File: src/rtl/mage_dma_ch_driver.sv
// Initiator end of one Mage HW-FIFO DMA channel.
// Moves len words per transfer between a memory-side valid/ready stream and
// the Mage push/pop FIFO interface. A DEPTH-entry circular buffer decouples
// the two sides and provides the single register stage in the data path.
module mage_dma_ch_driver #(
  parameter int DATA_W = 32,
  parameter int DEPTH  = 4,
  parameter int CNT_W  = 16
) (
  input  logic              clk_i,
  input  logic              rst_n_i,
  input  logic              start_i,
  input  logic              dir_i,
  input  logic [CNT_W-1:0]  len_i,
  input  logic              clear_i,
  output logic              busy_o,
  output logic              done_o,
  input  logic              mem_valid_i,
  input  logic [DATA_W-1:0] mem_data_i,
  output logic              mem_ready_o,
  output logic              mem_valid_o,
  output logic [DATA_W-1:0] mem_data_o,
  input  logic              mem_ready_i,
  output logic              fifo_push_o,
  output logic [DATA_W-1:0] fifo_data_o,
  input  logic              fifo_full_i,
  output logic              fifo_pop_o,
  input  logic              fifo_empty_i,
  input  logic [DATA_W-1:0] fifo_data_i
);
  localparam int AW = $clog2(DEPTH);
  localparam int PW = AW + 1;

  typedef enum logic [1:0] {IDLE, RUN, DONE} state_e;

  state_e                        state_q, state_d;
  logic                          dir_q, dir_d;
  logic [CNT_W-1:0]              len_q, len_d;
  logic [CNT_W-1:0]              in_cnt_q, in_cnt_d;
  logic [CNT_W-1:0]              out_cnt_q, out_cnt_d;
  logic [PW-1:0]                 wptr_q, wptr_d;
  logic [PW-1:0]                 rptr_q, rptr_d;
  logic [DEPTH-1:0][DATA_W-1:0]  buf_q;

  logic              run, in_left, buf_empty, buf_full;
  logic              wr_en, rd_en;
  logic [DATA_W-1:0] wr_data, head;

  // Buffer status and handshakes; ready/pop qualifiers use registered state
  // only, so nothing combinational runs from the far side's flow control
  // into the near side's ready.
  assign run       = (state_q == RUN);
  assign in_left   = (in_cnt_q < len_q);
  assign buf_empty = (wptr_q == rptr_q);
  assign buf_full  = (wptr_q[AW] != rptr_q[AW]) &&
                     (wptr_q[AW-1:0] == rptr_q[AW-1:0]);
  assign head      = buf_q[rptr_q[AW-1:0]];

  assign mem_ready_o = run & ~dir_q & in_left & ~buf_full;
  assign fifo_push_o = run & ~dir_q & ~buf_empty & ~fifo_full_i;
  assign fifo_data_o = (run & ~dir_q & ~buf_empty) ? head : '0;

  assign fifo_pop_o  = run & dir_q & ~fifo_empty_i & ~buf_full & in_left;
  assign mem_valid_o = run & dir_q & ~buf_empty;
  assign mem_data_o  = mem_valid_o ? head : '0;

  assign wr_en   = dir_q ? fifo_pop_o : (mem_valid_i & mem_ready_o);
  assign wr_data = dir_q ? fifo_data_i : mem_data_i;
  assign rd_en   = dir_q ? (mem_valid_o & mem_ready_i) : fifo_push_o;

  assign busy_o = (state_q != IDLE);
  assign done_o = (state_q == DONE);

  // Next state: counters follow the buffer traffic; completion looks at the
  // post-increment output count so DONE lands the cycle after the last beat.
  always_comb begin
    state_d   = state_q;
    dir_d     = dir_q;
    len_d     = len_q;
    wptr_d    = wptr_q + PW'(wr_en);
    rptr_d    = rptr_q + PW'(rd_en);
    in_cnt_d  = in_cnt_q + CNT_W'(wr_en);
    out_cnt_d = out_cnt_q + CNT_W'(rd_en);
    unique case (state_q)
      IDLE: begin
        if (start_i) begin
          dir_d     = dir_i;
          len_d     = len_i;
          wptr_d    = '0;
          rptr_d    = '0;
          in_cnt_d  = '0;
          out_cnt_d = '0;
          state_d   = (len_i == '0) ? DONE : RUN;
        end
      end
      RUN:     if (out_cnt_d == len_q) state_d = DONE;
      DONE:    state_d = IDLE;
      default: state_d = IDLE;
    endcase
    // Abort wins over everything, including a same-cycle start.
    if (clear_i) begin
      state_d   = IDLE;
      wptr_d    = '0;
      rptr_d    = '0;
      in_cnt_d  = '0;
      out_cnt_d = '0;
    end
  end

  // Control state registers.
  always_ff @(posedge clk_i or negedge rst_n_i) begin
    if (!rst_n_i) begin
      state_q   <= IDLE;
      dir_q     <= 1'b0;
      len_q     <= '0;
      in_cnt_q  <= '0;
      out_cnt_q <= '0;
      wptr_q    <= '0;
      rptr_q    <= '0;
    end else begin
      state_q   <= state_d;
      dir_q     <= dir_d;
      len_q     <= len_d;
      in_cnt_q  <= in_cnt_d;
      out_cnt_q <= out_cnt_d;
      wptr_q    <= wptr_d;
      rptr_q    <= rptr_d;
    end
  end

  // Buffer storage; cleared on reset so the head never shows X.
  always_ff @(posedge clk_i or negedge rst_n_i) begin
    if (!rst_n_i) begin
      buf_q <= '0;
    end else if (wr_en) begin
      buf_q[wptr_q[AW-1:0]] <= wr_data;
    end
  end
endmodule

File: config.mk
export PLATFORM = asap7
export DESIGN_NAME = mage_dma_ch_driver
export DESIGN_NICKNAME = d
export VERILOG_FILES = /design/src/rtl/mage_dma_ch_driver.sv
export SDC_FILE = /design/constraint.sdc
export NUM_CORES = 1
export LEC_CHECK = 0
export BUFFER_PORTS_ARGS = -buffer_cell BUFx4_ASAP7_75t_R
export CORE_ASPECT_RATIO = 0.5
export CORE_MARGIN = 1.5
export CORE_UTILIZATION = 45
export CORNER = BC
export CTS_CLUSTER_SIZE = 30
export DETAILED_ROUTE_END_ITERATION = 8
export PLACE_DENSITY_LB_ADDON = 0.3
export SLEW_MARGIN = 40
export SYNTH_ARGS = -nofsm -noshare
export SYNTH_HDL_FRONTEND = slang
export SYNTH_SLANG_ARGS = --single-unit
File: constraint.sdc
# times in ps, capacitances in fF
create_clock -name clk_i -period 380 [get_ports clk_i]
set_input_delay 114 -clock clk_i [delete_from_list [all_inputs] [get_ports clk_i]]
set_output_delay 114 -clock clk_i [all_outputs]
set_load 0.5 [all_outputs]
==> results of run 1 <==
-- how the worst min path moves through the flow --
stage                                        end  cells past startpoint
after detailed placement  buf_q[120]$_DFFE_PN0P_                      2
after CTS                 buf_q[120]$_DFFE_PN0P_                      2
after global routing      buf_q[120]$_DFFE_PN0P_                      2
final                     buf_q[120]$_DFFE_PN0P_                      2
after floorplan           buf_q[110]$_DFFE_PN0P_                      2
after global placement     buf_q[19]$_DFFE_PN0P_                      2
-- cells by family after synthesis --
kind of cell           count (synthesis)  synth area share
flip-flops                           185             0.422
XOR/XNOR                              32            0.0310
buffers and inverters                201            0.0804
AND/OR/NAND/NOR                      478             0.259
other                                  1          0.000263
AO/OA/AOI/OAI                        335             0.206
-- synth_stat cells (11+ instances only) --
cell type / n / area (µm²)
OAI21x1: 17 / 1.98
AND2x2: 59 / 5.16
INVx1: 104 / 4.55
AO21x1: 122 / 10.7
NAND2x1: 195 / 17.1
OA21x2: 134 / 13.7
XNOR2x2: 23 / 3.69
OA211x2: 40 / 4.67
OR5x1: 12 / 1.40
BUFx6f: 11 / 1.60
AND3x1: 93 / 8.14
OR3x1: 24 / 2.10
BUFx2: 74 / 5.39
DFFASRHQNx1: 185 / 70.1
NOR2x1: 55 / 4.81
-- timing repair --
| action | CTS | global route |
|---|---|---|
| pin swaps | 10 | 5 |
| setup buffers | 14 | 4 |
| resized for setup | 2 | 5 |
| endpoints found under the setup margin | 8 | 45 |
| gates cloned | 1 | 2 |
| hold buffers | 0 | 0 |
-- state kept, by name, indices dropped and copies added (netlist names) --
register,cells
rptr_q,3
len_q,16
wptr_q,3
buf_q,128
state_q,2
in_cnt_q,16
out_cnt_q,16
dir_q,1
-- per-layer routing --
layer	wire (µm)	share of wire	up-vias	global-route usage
M7	0	0	-	0
M6	0	0	0	0
M5	158	0.043	0	0.0276
M4	341	0.092	179	0.0212
M3	1920	0.52	795	0.187
M2	1300	0.35	6786	0.196
M1	-	-	4562	-
-- power by group through the flow --
stage               Sequential, mW  Clock, mW  Combinational (mW)
finish                        1.22      0.802                1.48
global route                  1.23      0.830                1.55
CTS                           1.22      0.808                1.48
detailed placement            1.24          0                1.44
global placement              1.23          0                1.42
floorplan                     1.20          0                1.28
-- final cells by class --
class	count	share of cell area
repair buffers	213	0.113
clock inverters	4	0.00184
tie cells	185	0.0408
flip-flops and latches	185	0.353
well taps	123	0.0181
multi-input cells	845	0.416
clock buffers	26	0.0337
inverters	104	0.0230
-- worst min-delay path, delay by kind of cell (launching register included) --
kind / cells / cell delay, ps
AND/OR/NAND/NOR: 1 / 7
flip-flops: 1 / 42
AO/OA/AOI/OAI: 1 / 12
-- per-stage QoR --
stage               area (µm²)  utilization
global route               198        0.553
detailed placement         189        0.527
global placement           189        0.527
floorplan                  174            -
finish                     198        0.553
CTS                        198        0.551
==> results.py, run 1 <==
metrics = {
    "grt": {
        "gr-total-overflow": 0,
        "track_usage": 0.0888,
        "grt_max_degree": 67,
        "grt_pass1_wl_um": 5850,
        "grt_pass1_vias": 11600,
    },
    "cells_and_area": {
        "n_fill_cell": 1791,
        "final_common_cell": "NAND2x1",
        "diodes": 0,
        "num-nets-final": 1640,
        "multi_input_area_um2": 82.6,
        "final_cell_mix": "NAND2x1, DFFASRHQNx1, TIEHIx1",
        "final_cell_count_no_fill": 1685,
        "area_growth_pct": 19.6,
        "drive_gt1_frac": 0.343,
        "layout.area.seq_um2": 70.1,
    },
    "run_status": {
        "status": "complete, but fails checks",
        "violations": "negative setup slack",
    },
    "pwr": {
        "swShare": 0.347,
        "combPwrFrac": 0.423,
        "finalPower_mw": 3.50,
        "power_density_nw_per_um2": 17600,
        "p_int_mw": 2.29,
        "p_leak_nw": 112,
        "clkPwrFrac": 0.229,
        "p_seq_frac": 0.348,
        "p_sw_mw": 1.21,
        "ir_drop_mv": 5.21,
    },
    "sta": {
        "max_freq_ghz": 2.51,
        "hold_slack_ps": 48.4,
        "hold_violations": 0,
        "fin_crit_ps": 399,
        "fin_tns_setup_ps": -36.1,
        "setup-violations-final": 2,
        "grt_setup_unrepaired": "true",
        "finalCritPeriodShare": 1.05,
        "fin_skew_ps": 7.87,
        "finalWorstSetupSlack_ps": -18.8,
        "drv_slew": 0,
        "max-slew-margin-rel": 0.595,
        "tightest_slew_ps": 130,
    },
    "setup_path": {
        "crit_top_cell": "OR3x1",
        "crit_family": "compound AO/OA/AOI/OAI gates",
        "rr_startpoint": "in_cnt_q[10]$_DFF_PN0_",
        "cp.arrival_ps": 285,
        "cp-start-kind": "flip-flop",
        "crit_start": "in_cnt_q[10]$_DFF_PN0_",
        "endpoint_kind": "primary output",
        "crit_fanout": 2,
        "crit_slowest_cell": "DFFASRHQNx1",
        "crit_buf_inv": 2,
        "required_ps": 266,
        "criticalPathCategory": "reg -> out",
        "worst_r2r_endpoint": "in_cnt_q[15]$_DFF_PN0_",
        "r2r_slack_ps": 37,
        "rr_worst_depth": 11,
        "cp.depth": 9,
        "endpoint": "fifo_pop_o",
        "slowest_delay_ps": 44,
        "path_cells": "XNOR2x2, OA211x2, AO22x1, AO221x1, AO21x1, OR3x1, OR3x1, INVx1, BUFx4f",
    },
    "synthesis": {
        "synth_warnings": 1,
        "synth_area_per_cell_um2": 0.135,
        "synth_seq_cells": 185,
        "ys_types": 41,
        "syn-cell-area_um2": 166,
        "synthFlopType": "DFFASRHQNx1",
        "syn_inst": 1232,
        "yosysSeqAreaShare": 0.422,
        "synthArstFlopShare": 1.00,
    },
    "detailed_routing": {
        "first_pass_iters": 5,
        "drt_iter0_drc": 251,
        "num_vias": 12300,
        "wire_per_inst_um": 2.21,
        "wl_um": 3720,
        "antenna_left": 0,
        "routed_via_density": 7.31,
        "remaining_drc_errors": 0,
    },
    "placed_design": {
        "placedCellCount": 1634,
        "pre_cts_ws_ps": 22.5,
        "io_buffers": 158,
        "routabilityCongestion": 0.554,
        "hpwl_um": 2570,
    },
    "floorplanning": {
        "rows": 49,
        "start_util": 0.463,
        "coreArea_um2": 359,
        "die_w_um": 30.2,
        "dieArea_um2": 500,
        "die_h_um": 16.6,
        "num_io_pins": 159,
    },
    "cts": {
        "clk-insertion-delay-late_ps": 63,
        "clk_pin_slew_ps": 11,
        "root_buffer": "BUFx8",
        "cts_buffers": 17,
        "cts.sinks": 185,
        "htreeDepth": 4,
        "clockBufferDepth": 2,
        "cts_tree": "built",
    },
    "min_path": {
        "min_from": "buf_q[120]$_DFFE_PN0P_",
        "min_path_type": "reg -> reg",
    },
    "run": {
        "cap_violations": 0,
    },
}
No activity file was read; power rests on OpenSTA's default activity.
==> run 2: changes to the inputs <==
--- a/config.mk
+++ b/config.mk
@@ -6,13 +6,13 @@
 export NUM_CORES = 1
 export LEC_CHECK = 0
 export BUFFER_PORTS_ARGS = -buffer_cell BUFx4_ASAP7_75t_R
-export CORE_ASPECT_RATIO = 0.5
+export CORE_ASPECT_RATIO = 1.75
 export CORE_MARGIN = 1.5
 export CORE_UTILIZATION = 45
 export CORNER = BC
 export CTS_CLUSTER_SIZE = 30
 export DETAILED_ROUTE_END_ITERATION = 8
-export PLACE_DENSITY_LB_ADDON = 0.3
+export PLACE_DENSITY_LB_ADDON = 0.2
 export SLEW_MARGIN = 40
 export SYNTH_ARGS = -nofsm -noshare
 export SYNTH_HDL_FRONTEND = slang
==> results.py, run 2 (same netlist as run 1, synthesis figures left out) <==
metrics = {
    "run_status": {
        "status": "complete, but fails checks",
        "violations": "negative setup slack",
    },
    "min_path": {
        "min_path_cells": 2,
        "min_path_type": "reg -> reg",
    },
    "setup_path": {
        "rr_worst_depth": 11,
        "crit_fanout": 2,
        "criticalPathCategory": "reg -> out",
        "endpoint_kind": "primary output",
        "cp-start-kind": "flip-flop",
        "r2r_slack_ps": 41,
        "cp.arrival_ps": 287,
        "required_ps": 266,
    },
    "run": {
        "cap_violations": 0,
    },
    "cells_and_area": {
        "num-nets-final": 1648,
        "largest_reg_flops": 128,
        "final_util": 0.558,
        "final_cell_mix": "NAND2x1, DFFASRHQNx1, TIEHIx1",
        "n_fill_cell": 1978,
        "area_growth_pct": 22.2,
        "drive_gt1_frac": 0.351,
        "top_register": "buf_q",
        "diodes": 0,
        "final_common_cell": "NAND2x1",
    },
    "pwr": {
        "p_leak_nw": 115,
        "power_density_nw_per_um2": 17400,
        "ir_drop_mv": 4.91,
    },
    "detailed_routing": {
        "drt_iter0_drc": 241,
        "antenna_left": 0,
        "wl_um": 3740,
        "m4WireLength_um": 294,
        "num_vias": 12100,
        "routed_via_density": 6.86,
        "wire_per_inst_um": 2.13,
        "m2_length_um": 1360,
        "dr_wl_m3_um": 1980,
        "remaining_drc_errors": 0,
        "first_pass_iters": 4,
    },
    "grt": {
        "track_usage": 0.0871,
        "grt_pass1_vias": 11100,
        "gr-total-overflow": 0,
        "grt_max_degree": 131,
        "grt_pass1_wl_um": 5630,
    },
    "sta": {
        "fin_crit_ps": 401,
        "tightest_slew_ps": 153,
        "finalCritPeriodShare": 1.05,
        "setup-violations-final": 22,
        "max-slew-margin-rel": 0.523,
        "hold_violations": 0,
        "fin_skew_ps": 9.64,
        "grt_setup_unrepaired": "true",
        "fin_tns_setup_ps": -89.3,
        "max_freq_ghz": 2.50,
        "finalWorstSetupSlack_ps": -20.6,
        "drv_slew": 0,
    },
    "cts": {
        "clk_pin_slew_ps": 12,
        "cts_hold_buf": 0,
        "clockBufferDepth": 2,
        "root_buffer": "BUFx8",
        "htreeDepth": 4,
        "cts.sinks": 185,
        "cts_tree": "built",
        "cts_buffers": 17,
        "clk-insertion-delay-late_ps": 65,
    },
    "floorplanning": {
        "num_io_pins": 159,
        "die_w_um": 17.5,
        "coreArea_um2": 363,
        "rows": 93,
        "dieArea_um2": 498,
        "start_util": 0.457,
        "die_h_um": 28.4,
    },
    "placed_design": {
        "io_buffers": 158,
        "routabilityCongestion": 0.556,
        "hpwl_um": 2570,
    },
}
-- run 2: worst paths after layout --
| kind | start | to |
|---|---|---|
| max | len_q[10]$_DFFE_PN0P_ | fifo_pop_o |
| min | buf_q[16]$_DFFE_PN0P_ | buf_q[16]$_DFFE_PN0P_ |
| max reg2reg | len_q[10]$_DFFE_PN0P_ | buf_q[12]$_DFFE_PN0P_ |
| min reg2reg | buf_q[16]$_DFFE_PN0P_ | buf_q[16]$_DFFE_PN0P_ |
| max in group asynchronous | rst_n_i | in_cnt_q[1]$_DFF_PN0_ |
| min in group asynchronous | rst_n_i | in_cnt_q[11]$_DFF_PN0_ |
-- run 2: area by class of cell --
class                           instances  area, µm²  area share
Inverter                              104       4.56      0.0225
Sequential cell                       185       70.1       0.346
Tap cell                              186       5.42      0.0267
Clock inverter                         12       1.85     0.00912
Clock buffer                           20       5.95      0.0293
Multi-Input combinational cell        845       82.9       0.409
Tie cell                              185       8.09      0.0399
Timing Repair Buffer                  221       24.0       0.118
-- run 2: power by group --
group          total [mW]  internal [mW]  leakage [nW]  switching, mW
Sequential           1.22          0.991          21.4          0.225
Combinational        1.50          0.814          87.0          0.687
Clock               0.809          0.473          6.94          0.336
-- run 2: what timing repair did --
| action | CTS | global route |
|---|---|---|
| resized for setup | 4 | 19 |
| endpoints found under the hold margin | 0 | 0 |
| endpoints found under the setup margin | 48 | 50 |
| gates cloned | 0 | 9 |
| pin swaps | 10 | 9 |
| setup buffers | 13 | 6 |
-- run 2: routing by layer --
layer	track usage	share of wire
M3	0.191	0.53
M7	0	0
M5	0.0220	0.027
M4	0.0234	0.079
M6	0	0
M2	0.186	0.36
-- run 2: worst max-delay path, cell delays in order, from the launching register on --
cell and delay (ps):
DFFASRHQNx1 44, XNOR2x2 26, OA211x2 27, AO22x1 20, AO221x1 24, AO21x1 17
OR3x1 24, OR3x1 22, INVx1 8, BUFx4f 12
-- run 2: metrics by stage --
| stage | instance area (µm²) | total power, mW | instances | hold WS [ps] | worst slack [ps] |
|---|---|---|---|---|---|
| 5_1_grt | 203 | 3.64 | 1758 | 49.4 | -28.7 |
| 6_report | 203 | 3.53 | 1758 | 48.2 | -20.6 |
| 3_3_place_gp | 191 | 2.66 | 1697 | 47.9 | 23.3 |
| 4_1_cts | 200 | 3.52 | 1742 | 48.3 | -23.2 |
| 2_1_floorplan | 174 | 2.48 | 1416 | 46.8 | 52.2 |
| 3_5_place_dp | 191 | 2.68 | 1697 | 47.7 | 20.2 |
==> run 3: changes to the inputs <==
--- a/config.mk
+++ b/config.mk
@@ -5,13 +5,12 @@
 export SDC_FILE = /design/constraint.sdc
 export NUM_CORES = 1
 export LEC_CHECK = 0
-export BUFFER_PORTS_ARGS = -buffer_cell BUFx4_ASAP7_75t_R
-export CORE_ASPECT_RATIO = 1.75
 export CORE_MARGIN = 1.5
 export CORE_UTILIZATION = 45
 export CORNER = BC
 export CTS_CLUSTER_SIZE = 30
 export DETAILED_ROUTE_END_ITERATION = 8
+export DONT_BUFFER_PORTS = 1
 export PLACE_DENSITY_LB_ADDON = 0.2
 export SLEW_MARGIN = 40
 export SYNTH_ARGS = -nofsm -noshare
==> results.py, run 3 (same netlist as run 1, synthesis figures left out) <==
metrics = {
    "grt": {
        "track_usage": 0.0850,
        "grt.busiest_layer": "M2",
        "gr-total-overflow": 0,
        "grt_pass1_wl_um": 5380,
        "use_m2": 0.209,
        "gr-usage-m3": 0.165,
        "grt_pass1_vias": 10000,
        "grt_max_degree": 186,
        "grt_use_m4": 0.0221,
    },
    "sta": {
        "grt_setup_unrepaired": "true",
        "max-slew-margin-rel": 0.353,
        "fin_crit_ps": 413,
        "setup-violations-final": 30,
        "max_freq_ghz": 2.42,
        "fin_skew_ps": 5.55,
        "finalCritPeriodShare": 1.09,
        "drv_slew": 0,
        "tightest_slew_ps": 207,
        "finalWorstSetupSlack_ps": -33.0,
        "hold_violations": 0,
    },
    "run_status": {
        "violations": "negative setup slack",
        "status": "complete, but fails checks",
    },
    "cells_and_area": {
        "final_common_cell": "NAND2x1",
        "drive_gt1_frac": 0.271,
        "final_area_um2": 182,
        "top_register": "buf_q",
        "diodes": 0,
        "final_cell_mix": "NAND2x1, DFFASRHQNx1, TIEHIx1",
        "final_cell_count_no_fill": 1541,
        "area_growth_pct": 9.67,
        "num-nets-final": 1477,
        "largest_reg_flops": 128,
    },
    "floorplanning": {
        "die_w_um": 22.2,
        "dieArea_um2": 493,
        "num_io_pins": 159,
        "rows": 70,
        "coreArea_um2": 362,
        "die_h_um": 22.2,
        "start_util": 0.458,
    },
    "setup_path": {
        "cp.arrival_ps": 299,
        "criticalPathCategory": "reg -> out",
        "endpoint_kind": "primary output",
        "path_cells": "BUFx3, BUFx10, OA211x2, AO21x1, AND3x1",
        "rr_worst_depth": 11,
        "cp-start-kind": "flip-flop",
        "required_ps": 266,
        "crit_slowest_cell": "DFFASRHQNx1",
        "slowest_delay_ps": 54,
        "crit_fanout": 72,
    },
    "pwr": {
        "p_seq_frac": 0.374,
        "p_leak_nw": 93.9,
        "p_int_mw": 2.02,
        "p_sw_mw": 1.22,
        "swShare": 0.377,
        "combPwrFrac": 0.438,
        "clkPwrFrac": 0.188,
        "power_density_nw_per_um2": 17800,
        "ir_drop_mv": 5.60,
    },
    "detailed_routing": {
        "first_pass_iters": 4,
        "remaining_drc_errors": 0,
        "num_vias": 11400,
        "drt_iter0_drc": 229,
        "antenna_left": 0,
        "routed_via_density": 7.41,
        "wire_per_inst_um": 2.29,
        "wl_um": 3530,
    },
    "min_path": {
        "min_path_type": "in -> async",
    },
    "run": {
        "cap_violations": 0,
    },
    "cts": {
        "root_buffer": "BUFx4",
        "clk_pin_slew_ps": 16,
        "cts.sinks": 185,
        "cts_hold_buf": 0,
        "cts_tree": "built",
        "cts_buffers": 17,
        "clk-insertion-delay-late_ps": 66,
        "clockBufferDepth": 2,
        "htreeDepth": 4,
    },
    "placed_design": {
        "post_dp_cell_area_um2": 172,
        "io_buffers": 0,
        "placedCellCount": 1483,
        "routabilityCongestion": 0.549,
        "hpwl_um": 2360,
    },
}
[run 3: changes by cell type in the layout (fill, tap and decap cells not counted), sizes merged]
cell	previous run	this run
BUF	241	68
CKINVDC	3	8
INV	113	110
[run 3: per-stage QoR]
step	power, mW	hold WS (ps)	setup TNS, ps	utilization	worst slack [ps]
floorplan	2.48	46.8	0	-	52.2
global placement	2.57	47.8	0	0.475	37.6
detailed placement	2.58	47.7	0	0.475	33.5
CTS	3.22	32.4	-21.0	0.497	-15.7
global route	3.35	23.2	-33.3	0.502	-22.4
finish	3.23	27.8	-662	0.502	-33.0
[run 3: path summary, 6_finish.rpt]
kind / from / to / slack, ps
worst min-delay path: rst_n_i / len_q[14]$_DFFE_PN0P_ / 28
worst max-delay path: rptr_q[1]$_DFF_PN0_ / fifo_data_o[12] / -33
worst max register to register: len_q[10]$_DFFE_PN0P_ / buf_q[114]$_DFFE_PN0P_ / 23
max in group asynchronous: rst_n_i / buf_q[123]$_DFFE_PN0P_ / 265
min in group clk_i: clear_i / in_cnt_q[15]$_DFF_PN0_ / 39
worst min register to register: buf_q[28]$_DFFE_PN0P_ / buf_q[28]$_DFFE_PN0P_ / 48
[run 3: final cells by class]
cell class / count / area, µm²
fillers: 1888 / 180
multi-input cells: 845 / 82.7
flip-flops and latches: 185 / 70.1
tie cells: 185 / 8.09
repair buffers: 50 / 5.74
inverters: 104 / 4.59
well taps: 140 / 4.08
clock buffers: 18 / 3.44
clock inverters: 14 / 3.24
[run 3: critical path: cells and delay by family, from the launching register on]
kind | cells | cell delay [ps]
flip-flops | 1 | 54
AND/OR/NAND/NOR | 1 | 15
AO/OA/AOI/OAI | 2 | 72
buffers and inverters | 2 | 40
[run 3: metal layers]
layer / share of wire / wire length, µm
M5: 0.035 / 125
M3: 0.47 / 1660
M7: 0 / 0
M2: 0.41 / 1450
M4: 0.081 / 284
M6: 0 / 0
[run 3: power groups by stage]
stage	sequential (mW)	clock (mW)	combinational (mW)
6_report	1.21	0.607	1.42
5_1_grt	1.23	0.637	1.49
4_1_cts	1.21	0.615	1.40
3_5_place_dp	1.24	0	1.34
3_3_place_gp	1.24	0	1.33
2_1_floorplan	1.20	0	1.28
[run 3: timing repair]
action,4_1_cts,5_1_grt
gates resized for setup,2,16
pin swaps,6,5
setup buffers,16,6
endpoints found under the setup margin,25,65
gates cloned,0,2
